===== src/rtl/mem_sram_pkg.sv =====
// Shared types and constants for the MEM-stage SRAM controller.
package mem_sram_pkg;

    typedef enum logic [1:0] {
        ST_IDLE,
        ST_LOW,
        ST_HIGH,
        ST_DONE
    } state_t;

    localparam int unsigned SRAM_ADDR_W       = 18;
    localparam int unsigned SRAM_DATA_W       = 16;
    localparam logic [31:0] DEFAULT_BASE_ADDR = 32'd1024;

endpackage : mem_sram_pkg


===== src/rtl/mem_sram_ctrl.sv =====
// MEM-stage SRAM controller: each 32-bit load/store becomes two 16-bit SRAM
// half-accesses while superStall freezes the pipeline.
module mem_sram_ctrl
    import mem_sram_pkg::*;
#(
    parameter int unsigned WAIT_CYCLES = 2,
    parameter logic [31:0] BASE_ADDR   = DEFAULT_BASE_ADDR
) (
    input  logic                   clk,
    input  logic                   rst,
    input  logic                   MEM_R_En,
    input  logic                   MEM_W_En,
    input  logic [31:0]            address,
    input  logic [31:0]            writeData,
    output logic [31:0]            readData,
    output logic                   superStall,
    output logic [SRAM_ADDR_W-1:0] sram_addr,
    input  logic [SRAM_DATA_W-1:0] sram_dq_i,
    output logic [SRAM_DATA_W-1:0] sram_dq_o,
    output logic                   sram_dq_oe,
    output logic                   sram_we_n,
    output logic                   sram_oe_n,
    output logic                   sram_ce_n,
    output logic                   sram_ub_n,
    output logic                   sram_lb_n
);

    localparam logic [3:0] LAST_CNT = 4'(WAIT_CYCLES - 1);

    state_t                   r_state;
    state_t                   w_next;
    logic [3:0]               r_cnt;
    logic                     r_is_wr;
    logic [SRAM_ADDR_W-2:0]   r_word_idx;
    logic [31:0]              r_wdata;
    logic [31:0]              r_rdata;

    logic                     w_req;
    logic                     w_start;
    logic                     w_phase_end;
    logic                     w_active;
    logic                     w_high;
    logic [SRAM_ADDR_W-2:0]   w_word_idx;

    assign w_req       = MEM_R_En | MEM_W_En;
    assign w_start     = (r_state == ST_IDLE) && w_req;
    assign w_phase_end = (r_cnt == LAST_CNT);
    assign w_high      = (r_state == ST_HIGH);
    assign w_active    = (r_state == ST_LOW) || w_high;
    assign w_word_idx  = (SRAM_ADDR_W-1)'((address - BASE_ADDR) >> 2);

    // NOTE: every output of a combinational block gets a default first so no latch is inferred.
    always_comb begin
        w_next = r_state;
        case (r_state)
            ST_IDLE: if (w_req)       w_next = ST_LOW;
            ST_LOW:  if (w_phase_end) w_next = ST_HIGH;
            ST_HIGH: if (w_phase_end) w_next = ST_DONE;
            ST_DONE:                  w_next = ST_IDLE;
            default:                  w_next = ST_IDLE;
        endcase
    end

    // NOTE: sequential state uses non-blocking assignments so all registers update from pre-edge values.
    always_ff @(posedge clk or negedge rst) begin
        if (!rst) begin
            r_state <= ST_IDLE;
            r_cnt   <= '0;
        end else begin
            r_state <= w_next;
            if (w_next != r_state) r_cnt <= '0;
            else if (w_active)     r_cnt <= r_cnt + 4'd1;
        end
    end

    always_ff @(posedge clk or negedge rst) begin
        if (!rst) begin
            r_is_wr    <= 1'b0;
            r_word_idx <= '0;
            r_wdata    <= '0;
        end else if (w_start) begin
            r_is_wr    <= MEM_W_En;
            r_word_idx <= w_word_idx;
            r_wdata    <= writeData;
        end
    end

    // Each half lands on the final cycle of its phase, when the SRAM data has settled.
    always_ff @(posedge clk or negedge rst) begin
        if (!rst) begin
            r_rdata <= '0;
        end else if (w_active && !r_is_wr && w_phase_end) begin
            if (w_high) r_rdata[31:16] <= sram_dq_i;
            else        r_rdata[15:0]  <= sram_dq_i;
        end
    end

    assign readData   = r_rdata;
    assign superStall = rst & (w_start | w_active);

    assign sram_addr  = w_active ? {r_word_idx, w_high} : '0;
    assign sram_ce_n  = ~w_active;
    assign sram_oe_n  = ~(w_active & ~r_is_wr);
    assign sram_we_n  = ~(w_active &  r_is_wr);
    assign sram_dq_oe =   w_active &  r_is_wr;
    assign sram_dq_o  = sram_dq_oe ? (w_high ? r_wdata[31:16] : r_wdata[15:0]) : '0;
    assign sram_ub_n  = 1'b0;
    assign sram_lb_n  = 1'b0;

endmodule : mem_sram_ctrl


===== config.mk =====
export PLATFORM = asap7
export DESIGN_NAME = mem_sram_ctrl
export DESIGN_NICKNAME = d
export VERILOG_FILES = /design/src/rtl/mem_sram_pkg.sv /design/src/rtl/mem_sram_ctrl.sv
export SDC_FILE = /design/constraint.sdc
export NUM_CORES = 1
export LEC_CHECK = 0
export BUFFER_PORTS_ARGS = -buffer_cell BUFx4_ASAP7_75t_R
export CAP_MARGIN = 10
export CORE_MARGIN = 2
export CORE_UTILIZATION = 35
export CORNER = TC
export DETAILED_ROUTE_END_ITERATION = 7
export MAX_ROUTING_LAYER = M5
export SLEW_MARGIN = 20
export SYNTH_ARGS = -nofsm -noshare
export SYNTH_HDL_FRONTEND = slang
export SYNTH_SLANG_ARGS = --single-unit
export TNS_END_PERCENT = 50

===== constraint.sdc =====
# times in ps, capacitances in fF
create_clock -name clk -period 308 [get_ports clk]
set_clock_uncertainty 15 [all_clocks]
set_input_delay 30.8 -clock clk [delete_from_list [all_inputs] [get_ports clk]]
set_output_delay 30.8 -clock clk [all_outputs]
set_load 5 [all_outputs]

==> results of run 1 <==
## logic make-up (layout without fill, tap and decap cells)
logic type	after synthesis	after routing
other cells	2	90
compound gates	115	115
simple gates	137	139
xor+xnor	4	4
flops	88	88
buf+inv	81	333
## routing by layer
layer  GRT usage [%]  vias to the layer above  wire, um
M5             2.507                        0        74
M7                 -                        -         0
M2             15.29                     2767       661
M4             3.365                       63       213
M1                 -                     1971         -
M3             11.93                      310       713
M6                 -                        0         0
## power groups by stage
stage | clock network [mW] | registers (mW) | logic, mW
after floorplan | 0 | 0.650 | 0.826
after detailed placement | 0 | 0.661 | 1.17
after global routing | 0.226 | 0.663 | 1.33
after CTS | 0.215 | 0.653 | 1.28
final | 0.211 | 0.654 | 1.28
after global placement | 0 | 0.659 | 1.17
## state kept, by name, summed over array words and instances, names as in the netlist
name	count
r_wdata	32
r_state	2
r_cnt	4
r_word_idx	17
r_is_wr	1
readData	32
## Yosys cell counts (3+ instances only)
| cell type | instances | share of area (%) |
|---|---|---|
| OR4x1 | 3 | 0.49 |
| AND3x1 | 36 | 5.0 |
| INVx1 | 53 | 3.7 |
| OR2x2 | 4 | 0.56 |
| AO21x1 | 76 | 11 |
| BUFx3 | 9 | 1.3 |
| OAI21x1 | 6 | 1.1 |
| BUFx2 | 14 | 1.6 |
| AOI21x1 | 6 | 1.1 |
| AND2x2 | 18 | 2.5 |
| OA211x2 | 16 | 3.0 |
| NAND2x1 | 22 | 3.1 |
| NOR2x1 | 45 | 6.3 |
| DFFASRHQNx1 | 88 | 53 |
| OA21x2 | 9 | 1.5 |
## stage by stage
stage / setup WS, ps / instances / hold WS (ps)
floorplan: 27.02 / 515 / -5.363
global placement: 10.59 / 734 / 43.99
detailed placement: 7.542 / 734 / 44.76
CTS: -39.25 / 861 / 2.396
global route: -44.66 / 865 / 0.3264
finish: -35.44 / 865 / 5.307
## repair_timing
action,CTS,global route
resized for setup,48,3
gates cloned,3,0
pin swaps,18,13
hold endpoints to repair,170,11
setup buffers,6,1
setup endpoints to repair,38,38
hold buffers,102,3
## worst max-delay path: cells and delay by family (launching register included)
family	cells	cell delay [ps]
DFF	1	77
xor gates and xnor gates	1	40
buffers and inverters	2	38
and+or+nand+nor	1	22
AOI/OAI and AO/OA	1	52
## path summary, 6_finish.rpt
kind	endpoint	slack, ps	depth (start not counted)
setup / recovery	sram_dq_o[10]	-35	5
hold / removal	readData[21]	5	4
setup reg to reg	r_wdata[14]	11	7
hold reg to reg	r_word_idx[11]	44	1
max in group asynchronous	r_wdata[18]	184	5
min in group asynchronous	readData[9]	17	5
## cell type report
type                       count  area, um2  area share (%)
timing repair buffer         262      25.06           26.62
tap                           96      2.799           2.973
tie                           90      3.937           4.181
clock inverter                 4     0.2916          0.3097
inverter                      55      2.493           2.648
multi-input combinational    258      24.71           26.25
clock buffer                  12      1.502           1.595
sequential                    88      33.36           35.43
==> results.ini, run 1 <==
[logic_synthesis]
ys.flop_type = DFFASRHQNx1
synth_comb_area_leader = simple AND/OR/NAND/NOR gates
yosysUniqueCellTypes = 32
synth-seq-cells = 88
synth_xor_area_share_pct = 1.075
synthArstFlopShare_pct = 100.0
synthesis.area_um2 = 62.40
avgSynthCellArea_um2 = 0.1461
synth_cells = 427
yosysSeqAreaShare_pct = 53.46
ys_warn_count = 1
synth_compound_area_share_pct = 17.83
yosys.area_share.simple_pct = 20.05
synthAdderAreaFrac_pct = 0

[timing]
tightest_slew_ps = 223.4
setup_tns_ps = -1008
drv_slew = 0
worst_slack_ps = -35.44
hold_viol_final = 0
finalCriticalPeriod_ps = 343.4
max_freq_mhz = 2912
max_slew_margin_pct = 30.17
post-route-period-util_pct = 111.5
setup_violations = 36
rsz0062_at_grt = true

[grt]
first_global_vias = 4850
grt_max_degree = 89
grtUsageTotal_pct = 8.725
overflow = 0
grt_pass1_wl_um = 2574

[drt]
drc_errors = 0
dr.pass1.iters = 4
postRouteAntennaNets = 0
vias = 5111
viasPerCell = 5.909
routed_wl_um = 1663
drt_iter0_drc = 102
wire_per_inst_um = 1.923

[placed_design]
postPlaceCellArea_um2 = 82.42
io_buffers = 139
dp_hpwl_um = 1165
finalWeightedCongestion = 0.5935

[power]
leakage_nw = 73.84
powerDensity_nw_per_um2 = 22760
switching_share_pct = 42.33
pwr-share-clk_pct = 9.9
p_int_mw = 1.236
switchingPower_uw = 907.2
vdd_drop_max_v = 0.004967
sequentialPowerShare_pct = 30.5
total_power_mw = 2.143
combPwrFrac_pct = 59.6

[setup_path]
path_max_fanout = 8
crit_path_start = r_state[1]
cp_cell_sequence = XOR2x2 > INVx4 > NOR2x2 > OA211x2 > BUFx6f
worstSetupStartpointType = flip-flop
critical_path_class = flip-flop to primary output
crit_arrival_ps = 298
slowest_delay_ps = 77
cp_data_required_time_ps = 262
cpMaxStageDelayCell = DFFASRHQNx1
end_kind = primary output
r2r-start = r_state[1]

[min_path]
hold_path.class = input port to flip-flop
min_from = sram_dq_i[5]

[layout]
final_layout_size_suffix_gt1_share_pct = 44.08
mostFrequentLayoutCells = BUFx4, BUFx2, DFFASRHQNx1, TIEHIx1, AO21x1
mostFrequentLayoutCell = BUFx4
fin_util_pct = 54.69
area_delta_synth_final_pct = 50.89
design_area_um2 = 94.16
final.fill_count = 879
diodes = 0
fin_nets = 848

[clocking]
clk_pin_slew_ps = 26
cts_buffer_depth = 2
clock_latency_ps = 65
h-tree-depth = 3
ctsRootBufferMaster = BUFx4
cts_buffers = 9
cts_sinks = 88
cts_tree = done

[floorplanning]
die_w_um = 17.35
die_y_um = 17.35
die_area_um2 = 301.1
rows = 48
io_pins = 157
coreArea_um2 = 172.2
start_util_pct = 36.25

[run]
max_cap_violations = 0

[status]
outcome = finished with violations
violations = setup timing

(Power assumes the default switching activity.)
==> run 2, diff against run 1 <==
- SETUP_SLACK_MARGIN: unset -> 40.0
- SKIP_LAST_GASP: unset -> 1
==> run 2 against run 1 <==
  * The flow still finishes with violations (setup timing)
  * Clock power down 6%
  * Hold slack worse by 1.8 ps
  * Non-clock buffer count up 18
  * Highest routed layer unchanged
  * Global-route usage up 0.23 points
  * Cell area up 4.3%
  * Sequential power up 0.9%
==> results.ini, run 2 (synthesized netlist as in run 1, its figures left out) <==
[setup_path]
r2r-start = r_state[0]
end_kind = primary output
crit_path_start = r_state[1]
path_max_fanout = 9  ; +1
worstSetupStartpointType = flip-flop
cp_data_required_time_ps = 262  ; about the same
critical_path_class = flip-flop to primary output
r2r_cells = 8  ; +1
r2r_end = r_wdata[12]
critical_path.top_delay_family = buffers and inverters
cp-endpoint = sram_dq_o[11]
slowest_delay_ps = 74  ; -3 ps
ff2ff_setup_slack_ps = 15  ; +4 ps
cp_cell_sequence = BUFx3 > INVx2 > AND2x4 > BUFx6f > NAND2x1 > OA211x2 > BUFx6f
cpMaxStageDelayCell = DFFASRHQNx1
crit_top_cell = BUFx6f
worst-path-buf-inv = 4  ; +2
crit_arrival_ps = 301  ; +4 ps
crit_cells = 7  ; +2

[drt]
postRouteAntennaNets = 0  ; unchanged
drt_iter0_drc = 150  ; +47%
vias = 5231  ; +2.3%
routed_wl_um = 1735  ; +4.3%
wire_per_inst_um = 1.969  ; +2.4%
drc_errors = 0  ; unchanged
viasPerCell = 5.938  ; +0.49%
dr.pass1.iters = 4  ; unchanged

[placed_design]
io_buffers = 139  ; unchanged
finalWeightedCongestion = 0.6341  ; +6.8%
dp_slack_ps = 6.965  ; -0.5770 ps
dp_hpwl_um = 1196  ; +2.7%

[layout]
final.fill_count = 878  ; -0.11%
mostFrequentLayoutCell = BUFx4
final_layout_size_suffix_gt1_share_pct = 47.13  ; +3.1 points
fin_nets = 865  ; +2.0%
diodes = 0  ; unchanged
area_delta_synth_final_pct = 57.41
mostFrequentLayoutCells = BUFx4, BUFx2, DFFASRHQNx1, TIEHIx1, AO21x1

[power]
switching_share_pct = 41.48  ; -0.85 points
p_int_mw = 1.373  ; +11%
powerDensity_nw_per_um2 = 23890  ; +4.9%
pwr-share-clk_pct = 8.4  ; -1.5 points
vdd_drop_max_v = 0.006522  ; +31%
leakage_nw = 80.84  ; +9.5%
switchingPower_uw = 973.1  ; +7.3%
sequentialPowerShare_pct = 28.1  ; -2.4 points
combPwrFrac_pct = 63.4  ; +3.8 points

[grt]
first_global_vias = 4947  ; +2.0%
grt_pass1_wl_um = 2642  ; +2.6%
overflow = 0  ; unchanged
grt_max_degree = 89  ; unchanged
grtUsageTotal_pct = 8.955  ; +0.23 points

[timing]
hold_viol_final = 0  ; unchanged
setup_violations = 38  ; +5.6%
worst_slack_ps = -39.07  ; -3.629 ps
finalCriticalPeriod_ps = 347.1  ; +3.629 ps
max_freq_mhz = 2881  ; -1.0%
max_slew_margin_pct = 53.80  ; +24 points
setup_tns_ps = -937.5  ; +70.79 ps
drv_slew = 0  ; unchanged
rsz0062_at_grt = true
post-route-period-util_pct = 112.7  ; +1.2 points
tightest_slew_ps = 147.8  ; -75.60 ps

[status]
outcome = finished with violations
violations = setup timing

[clocking]
clock_latency_ps = 65  ; about the same
cts_buffer_depth = 2  ; unchanged
cts_tree = done
clk_pin_slew_ps = 26  ; about the same
ctsRootBufferMaster = BUFx4
cts_buffers = 9  ; unchanged
cts_sinks = 88  ; unchanged
h-tree-depth = 3  ; unchanged

[floorplanning]
rows = 48  ; unchanged
die_w_um = 17.35  ; unchanged
io_pins = 157  ; unchanged
start_util_pct = 36.25  ; unchanged
coreArea_um2 = 172.2  ; unchanged
die_area_um2 = 301.1  ; unchanged
die_y_um = 17.35  ; unchanged

[run]
max_cap_violations = 0  ; unchanged

[min_path]
hold_path.class = input port to flip-flop

-- run 2: cell count changes in the layout (fill, tap and decap cells not counted), moves of 2 or more --
cell,before,now
BUFx10,3,1
BUFx12f,2,7
BUFx3,8,21
BUFx4,127,110
BUFx4f,5,0
BUFx6f,23,49
INVx3,4,2
NOR2x1,45,28
NOR2x2,3,18
-- run 2: cell type report --
class	instances	area, um2	share of cell area [%]
clock buffer	13	1.443	1.469
clock inverter	2	0.1604	0.1633
inverter	55	2.464	2.509
multi-input combinational	257	25.50	25.96
sequential	88	33.36	33.96
tap	96	2.799	2.850
tie	90	3.937	4.008
timing repair buffer	280	28.56	29.08
-- run 2: tightest hold or removal path, stage by stage --
cell	delay [ps]
BUFx2	14
BUFx4	24
XNOR2x1	9
OA21x2	22
-- run 2: routing by layer --
| metal | wire length [um] | up-vias | part of all wire [%] | global-route usage [%] |
|---|---|---|---|---|
| M6 | 0 | 0 | 0 | - |
| M4 | 210 | 78 | 12 | 3.779 |
| M3 | 771 | 330 | 44 | 12.49 |
| M5 | 93 | 0 | 5.4 | 2.707 |
| M2 | 660 | 2821 | 38 | 14.96 |
| M1 | - | 2002 | - | - |
| M7 | 0 | - | 0 | - |
-- run 2: power by group through the flow --
stage               clock, mW  sequential (mW)  combinational (mW)
floorplan                   0            0.650               0.830
global placement            0            0.661                1.17
detailed placement          0            0.662                1.18
CTS                     0.201            0.662                1.41
global route            0.212            0.670                1.55
finish                  0.198            0.660                1.49
-- run 2: timing repair --
| item | 4_1_cts | 5_1_grt |
|---|---|---|
| setup buffers | 10 | 13 |
| pin swaps | 3 | 14 |
| gates resized for setup | 92 | 26 |
| gates cloned | 3 | 3 |
| endpoints found under the hold margin | 167 | 5 |
| setup endpoints to repair | 69 | 93 |
| hold buffers | 96 | 4 |
-- run 2: per-stage QoR --
| stage | hold slack [ps] | instance area (um2) | utilization (%) | power [mW] | cells |
|---|---|---|---|---|---|
| floorplan | -5.363 | 66.32 | - | 1.481 | 515 |
| global placement | 44.89 | 82.64 | 48.00 | 1.834 | 737 |
| detailed placement | 45.04 | 82.64 | 48.00 | 1.842 | 737 |
| CTS | 0.06835 | 95.54 | 55.50 | 2.278 | 861 |
| global route | 0.04823 | 98.23 | 57.05 | 2.431 | 881 |
| finish | 3.505 | 98.23 | 57.05 | 2.346 | 881 |
-- run 2: worst min path at each step --
stage,from,to,cells after the start
floorplan,rst,r_cnt[0],0
global placement,r_word_idx[15],r_word_idx[15],1
detailed placement,r_word_idx[15],r_word_idx[15],1
CTS,address[13],r_word_idx[11],4
global route,sram_dq_i[6],readData[22],4
finish,address[16],r_word_idx[14],4
==> run 3, diff against run 2 <==
- SKIP_CTS_REPAIR_TIMING: unset -> 1
==> run 3 against run 2 <==
  * Critical path type unchanged
  * Utilization increased by 0.19 points
  * Hold slack worse by 1.0 ps
  * The flow still finishes with violations (setup timing)
  * Critical endpoint is now sram_addr[11]
  * Register-to-register slack lost 7 ps
==> results.ini, run 3 (synthesized netlist as in run 1, its figures left out) <==
[drt]
dr.pass1.iters = 4  ; unchanged
dr_wl_m4_um = 224  ; +6.7%
postRouteAntennaNets = 0  ; unchanged
vias = 5280  ; +0.94%
viasPerCell = 5.993  ; +0.94%
drt_iter0_drc = 139  ; -7.3%
wl_m2_um = 659  ; -0.15%
drc_errors = 0  ; unchanged
route.m3.wl_um = 790  ; +2.5%
wire_per_inst_um = 2.002  ; +1.7%
routed_wl_um = 1764  ; +1.7%
topRoutingLayerUsed = M5

[grt]
grt_max_degree = 89  ; unchanged
first_global_vias = 4316  ; -13%
grt_pass1_wl_um = 2400  ; -9.2%
overflow = 0  ; unchanged
grtUsageTotal_pct = 8.237  ; -0.72 points

[power]
combPwrFrac_pct = 63.5  ; about the same
switching_share_pct = 41.93  ; +0.45 points
leakage_nw = 81.49  ; +0.81%
vdd_drop_max_v = 0.006228  ; -4.5%
p_int_mw = 1.363  ; -0.70%
powerDensity_nw_per_um2 = 23830  ; -0.25%
pwr-share-clk_pct = 8.4  ; about the same
sequentialPowerShare_pct = 28.1  ; about the same
switchingPower_uw = 984.5  ; +1.2%

[clocking]
h-tree-depth = 3  ; unchanged
clock_latency_ps = 65  ; about the same
cts_sinks = 88  ; unchanged
cts_tree = done
clk_pin_slew_ps = 27  ; about the same
cts_buffers = 9  ; unchanged
ctsRootBufferMaster = BUFx4
cts_buffer_depth = 2  ; unchanged

[setup_path]
crit_path_start = r_state[0]
r2r-start = r_state[0]
crit_arrival_ps = 302  ; about the same
ff2ff_setup_slack_ps = 8  ; -7 ps
critical_path_class = flip-flop to primary output
path_max_fanout = 8  ; -1
worstSetupStartpointType = flip-flop
end_kind = primary output
cp_data_required_time_ps = 262  ; about the same

[placed_design]
postPlaceCellArea_um2 = 82.64  ; unchanged
io_buffers = 139  ; unchanged
dp_hpwl_um = 1196  ; unchanged
dp.cells = 737  ; unchanged
finalWeightedCongestion = 0.6341  ; unchanged

[status]
outcome = finished with violations
violations = setup timing

[timing]
tightest_slew_ps = 155.8  ; +7.998 ps
setup_tns_ps = -1098  ; -160.1 ps
max_freq_mhz = 2879  ; about the same
setup_violations = 35  ; -7.9%
post-route-period-util_pct = 112.8  ; about the same
max_slew_margin_pct = 51.30  ; -2.5 points
worst_slack_ps = -39.39  ; -0.3182 ps
rsz0062_at_grt = true
finalCriticalPeriod_ps = 347.4  ; +0.3182 ps
drv_slew = 0  ; unchanged
hold_viol_final = 0  ; unchanged

[floorplanning]
rows = 48  ; unchanged
coreArea_um2 = 172.2  ; unchanged
die_y_um = 17.35  ; unchanged
io_pins = 157  ; unchanged
die_w_um = 17.35  ; unchanged
die_area_um2 = 301.1  ; unchanged
start_util_pct = 36.25  ; unchanged

[layout]
area_delta_synth_final_pct = 57.92
stdcell_count = 881  ; unchanged
mostFrequentLayoutCells = BUFx4, BUFx2, DFFASRHQNx1, TIEHIx1, AO21x1
final.fill_count = 878  ; unchanged
design_area_um2 = 98.55  ; +0.33%
final_layout_size_suffix_gt1_share_pct = 47.01  ; -0.13 points
fin_nets = 865  ; unchanged
diodes = 0  ; unchanged
mostFrequentLayoutCell = BUFx4

[run]
max_cap_violations = 0  ; unchanged

[min_path]
hold_path.class = input port to asynchronous set/reset pin

run 3: changes by cell type in the layout (fill, tap and decap cells not counted), sizes merged:
cell  change
BUF       -3
NOR2      +3
run 3: worst max-delay path: stages, from the launching register on:
cell         delay, ps
DFFASRHQNx1         78
XOR2x2              52
INVx5               19
BUFx6f              23
BUFx12f             20
NOR2x1              12
BUFx4               31
run 3: layer usage:
metal / up-vias / global-route usage, %
M4: 81 / 4.659
M1: 2006 / -
M5: 0 / 2.934
M7: - / -
M2: 2858 / 13.51
M3: 335 / 10.48
M6: 0 / -
run 3: worst paths after layout:
check | endpoint | depth (start not counted)
min reg2reg | r_word_idx[10] | 1
min | r_cnt[2] | 3
max reg2reg | r_cnt[1] | 7
max | sram_addr[11] | 6
min in group clk | r_word_idx[14] | 4
max in group asynchronous | readData[4] | 3
run 3: power groups by stage:
stage	registers [mW]	logic (mW)	clock network (mW)
5_1_grt	0.668	1.55	0.212
3_3_place_gp	0.661	1.17	0
3_5_place_dp	0.662	1.18	0
4_1_cts	0.653	1.18	0.201
6_report	0.659	1.49	0.198
2_1_floorplan	0.650	0.830	0
run 3: area by class of cell:
class                           instances  area (um2)  area share (%)
Inverter                               55       2.522           2.560
Tap cell                               96       2.799           2.841
Sequential cell                        88       33.36           33.85
Clock buffer                           13       1.443           1.465
Tie cell                               90       3.937           3.995
Clock inverter                          2      0.1604          0.1627
Timing Repair Buffer                  277       28.50           28.92
Multi-Input combinational cell        260       25.82           26.20
run 3: through the flow:
| stage | utilization (%) | power [mW] | setup slack (ps) | hold WS (ps) |
|---|---|---|---|---|
| 2_1_floorplan | - | 1.481 | 32.85 | -5.363 |
| 3_3_place_gp | 48.00 | 1.834 | 10.01 | 44.89 |
| 3_5_place_dp | 48.00 | 1.842 | 6.965 | 45.04 |
| 4_1_cts | 48.93 | 2.039 | -68.11 | -27.18 |
| 5_1_grt | 57.24 | 2.431 | -49.70 | -0.4549 |
| 6_report | 57.24 | 2.348 | -39.39 | 2.488 |
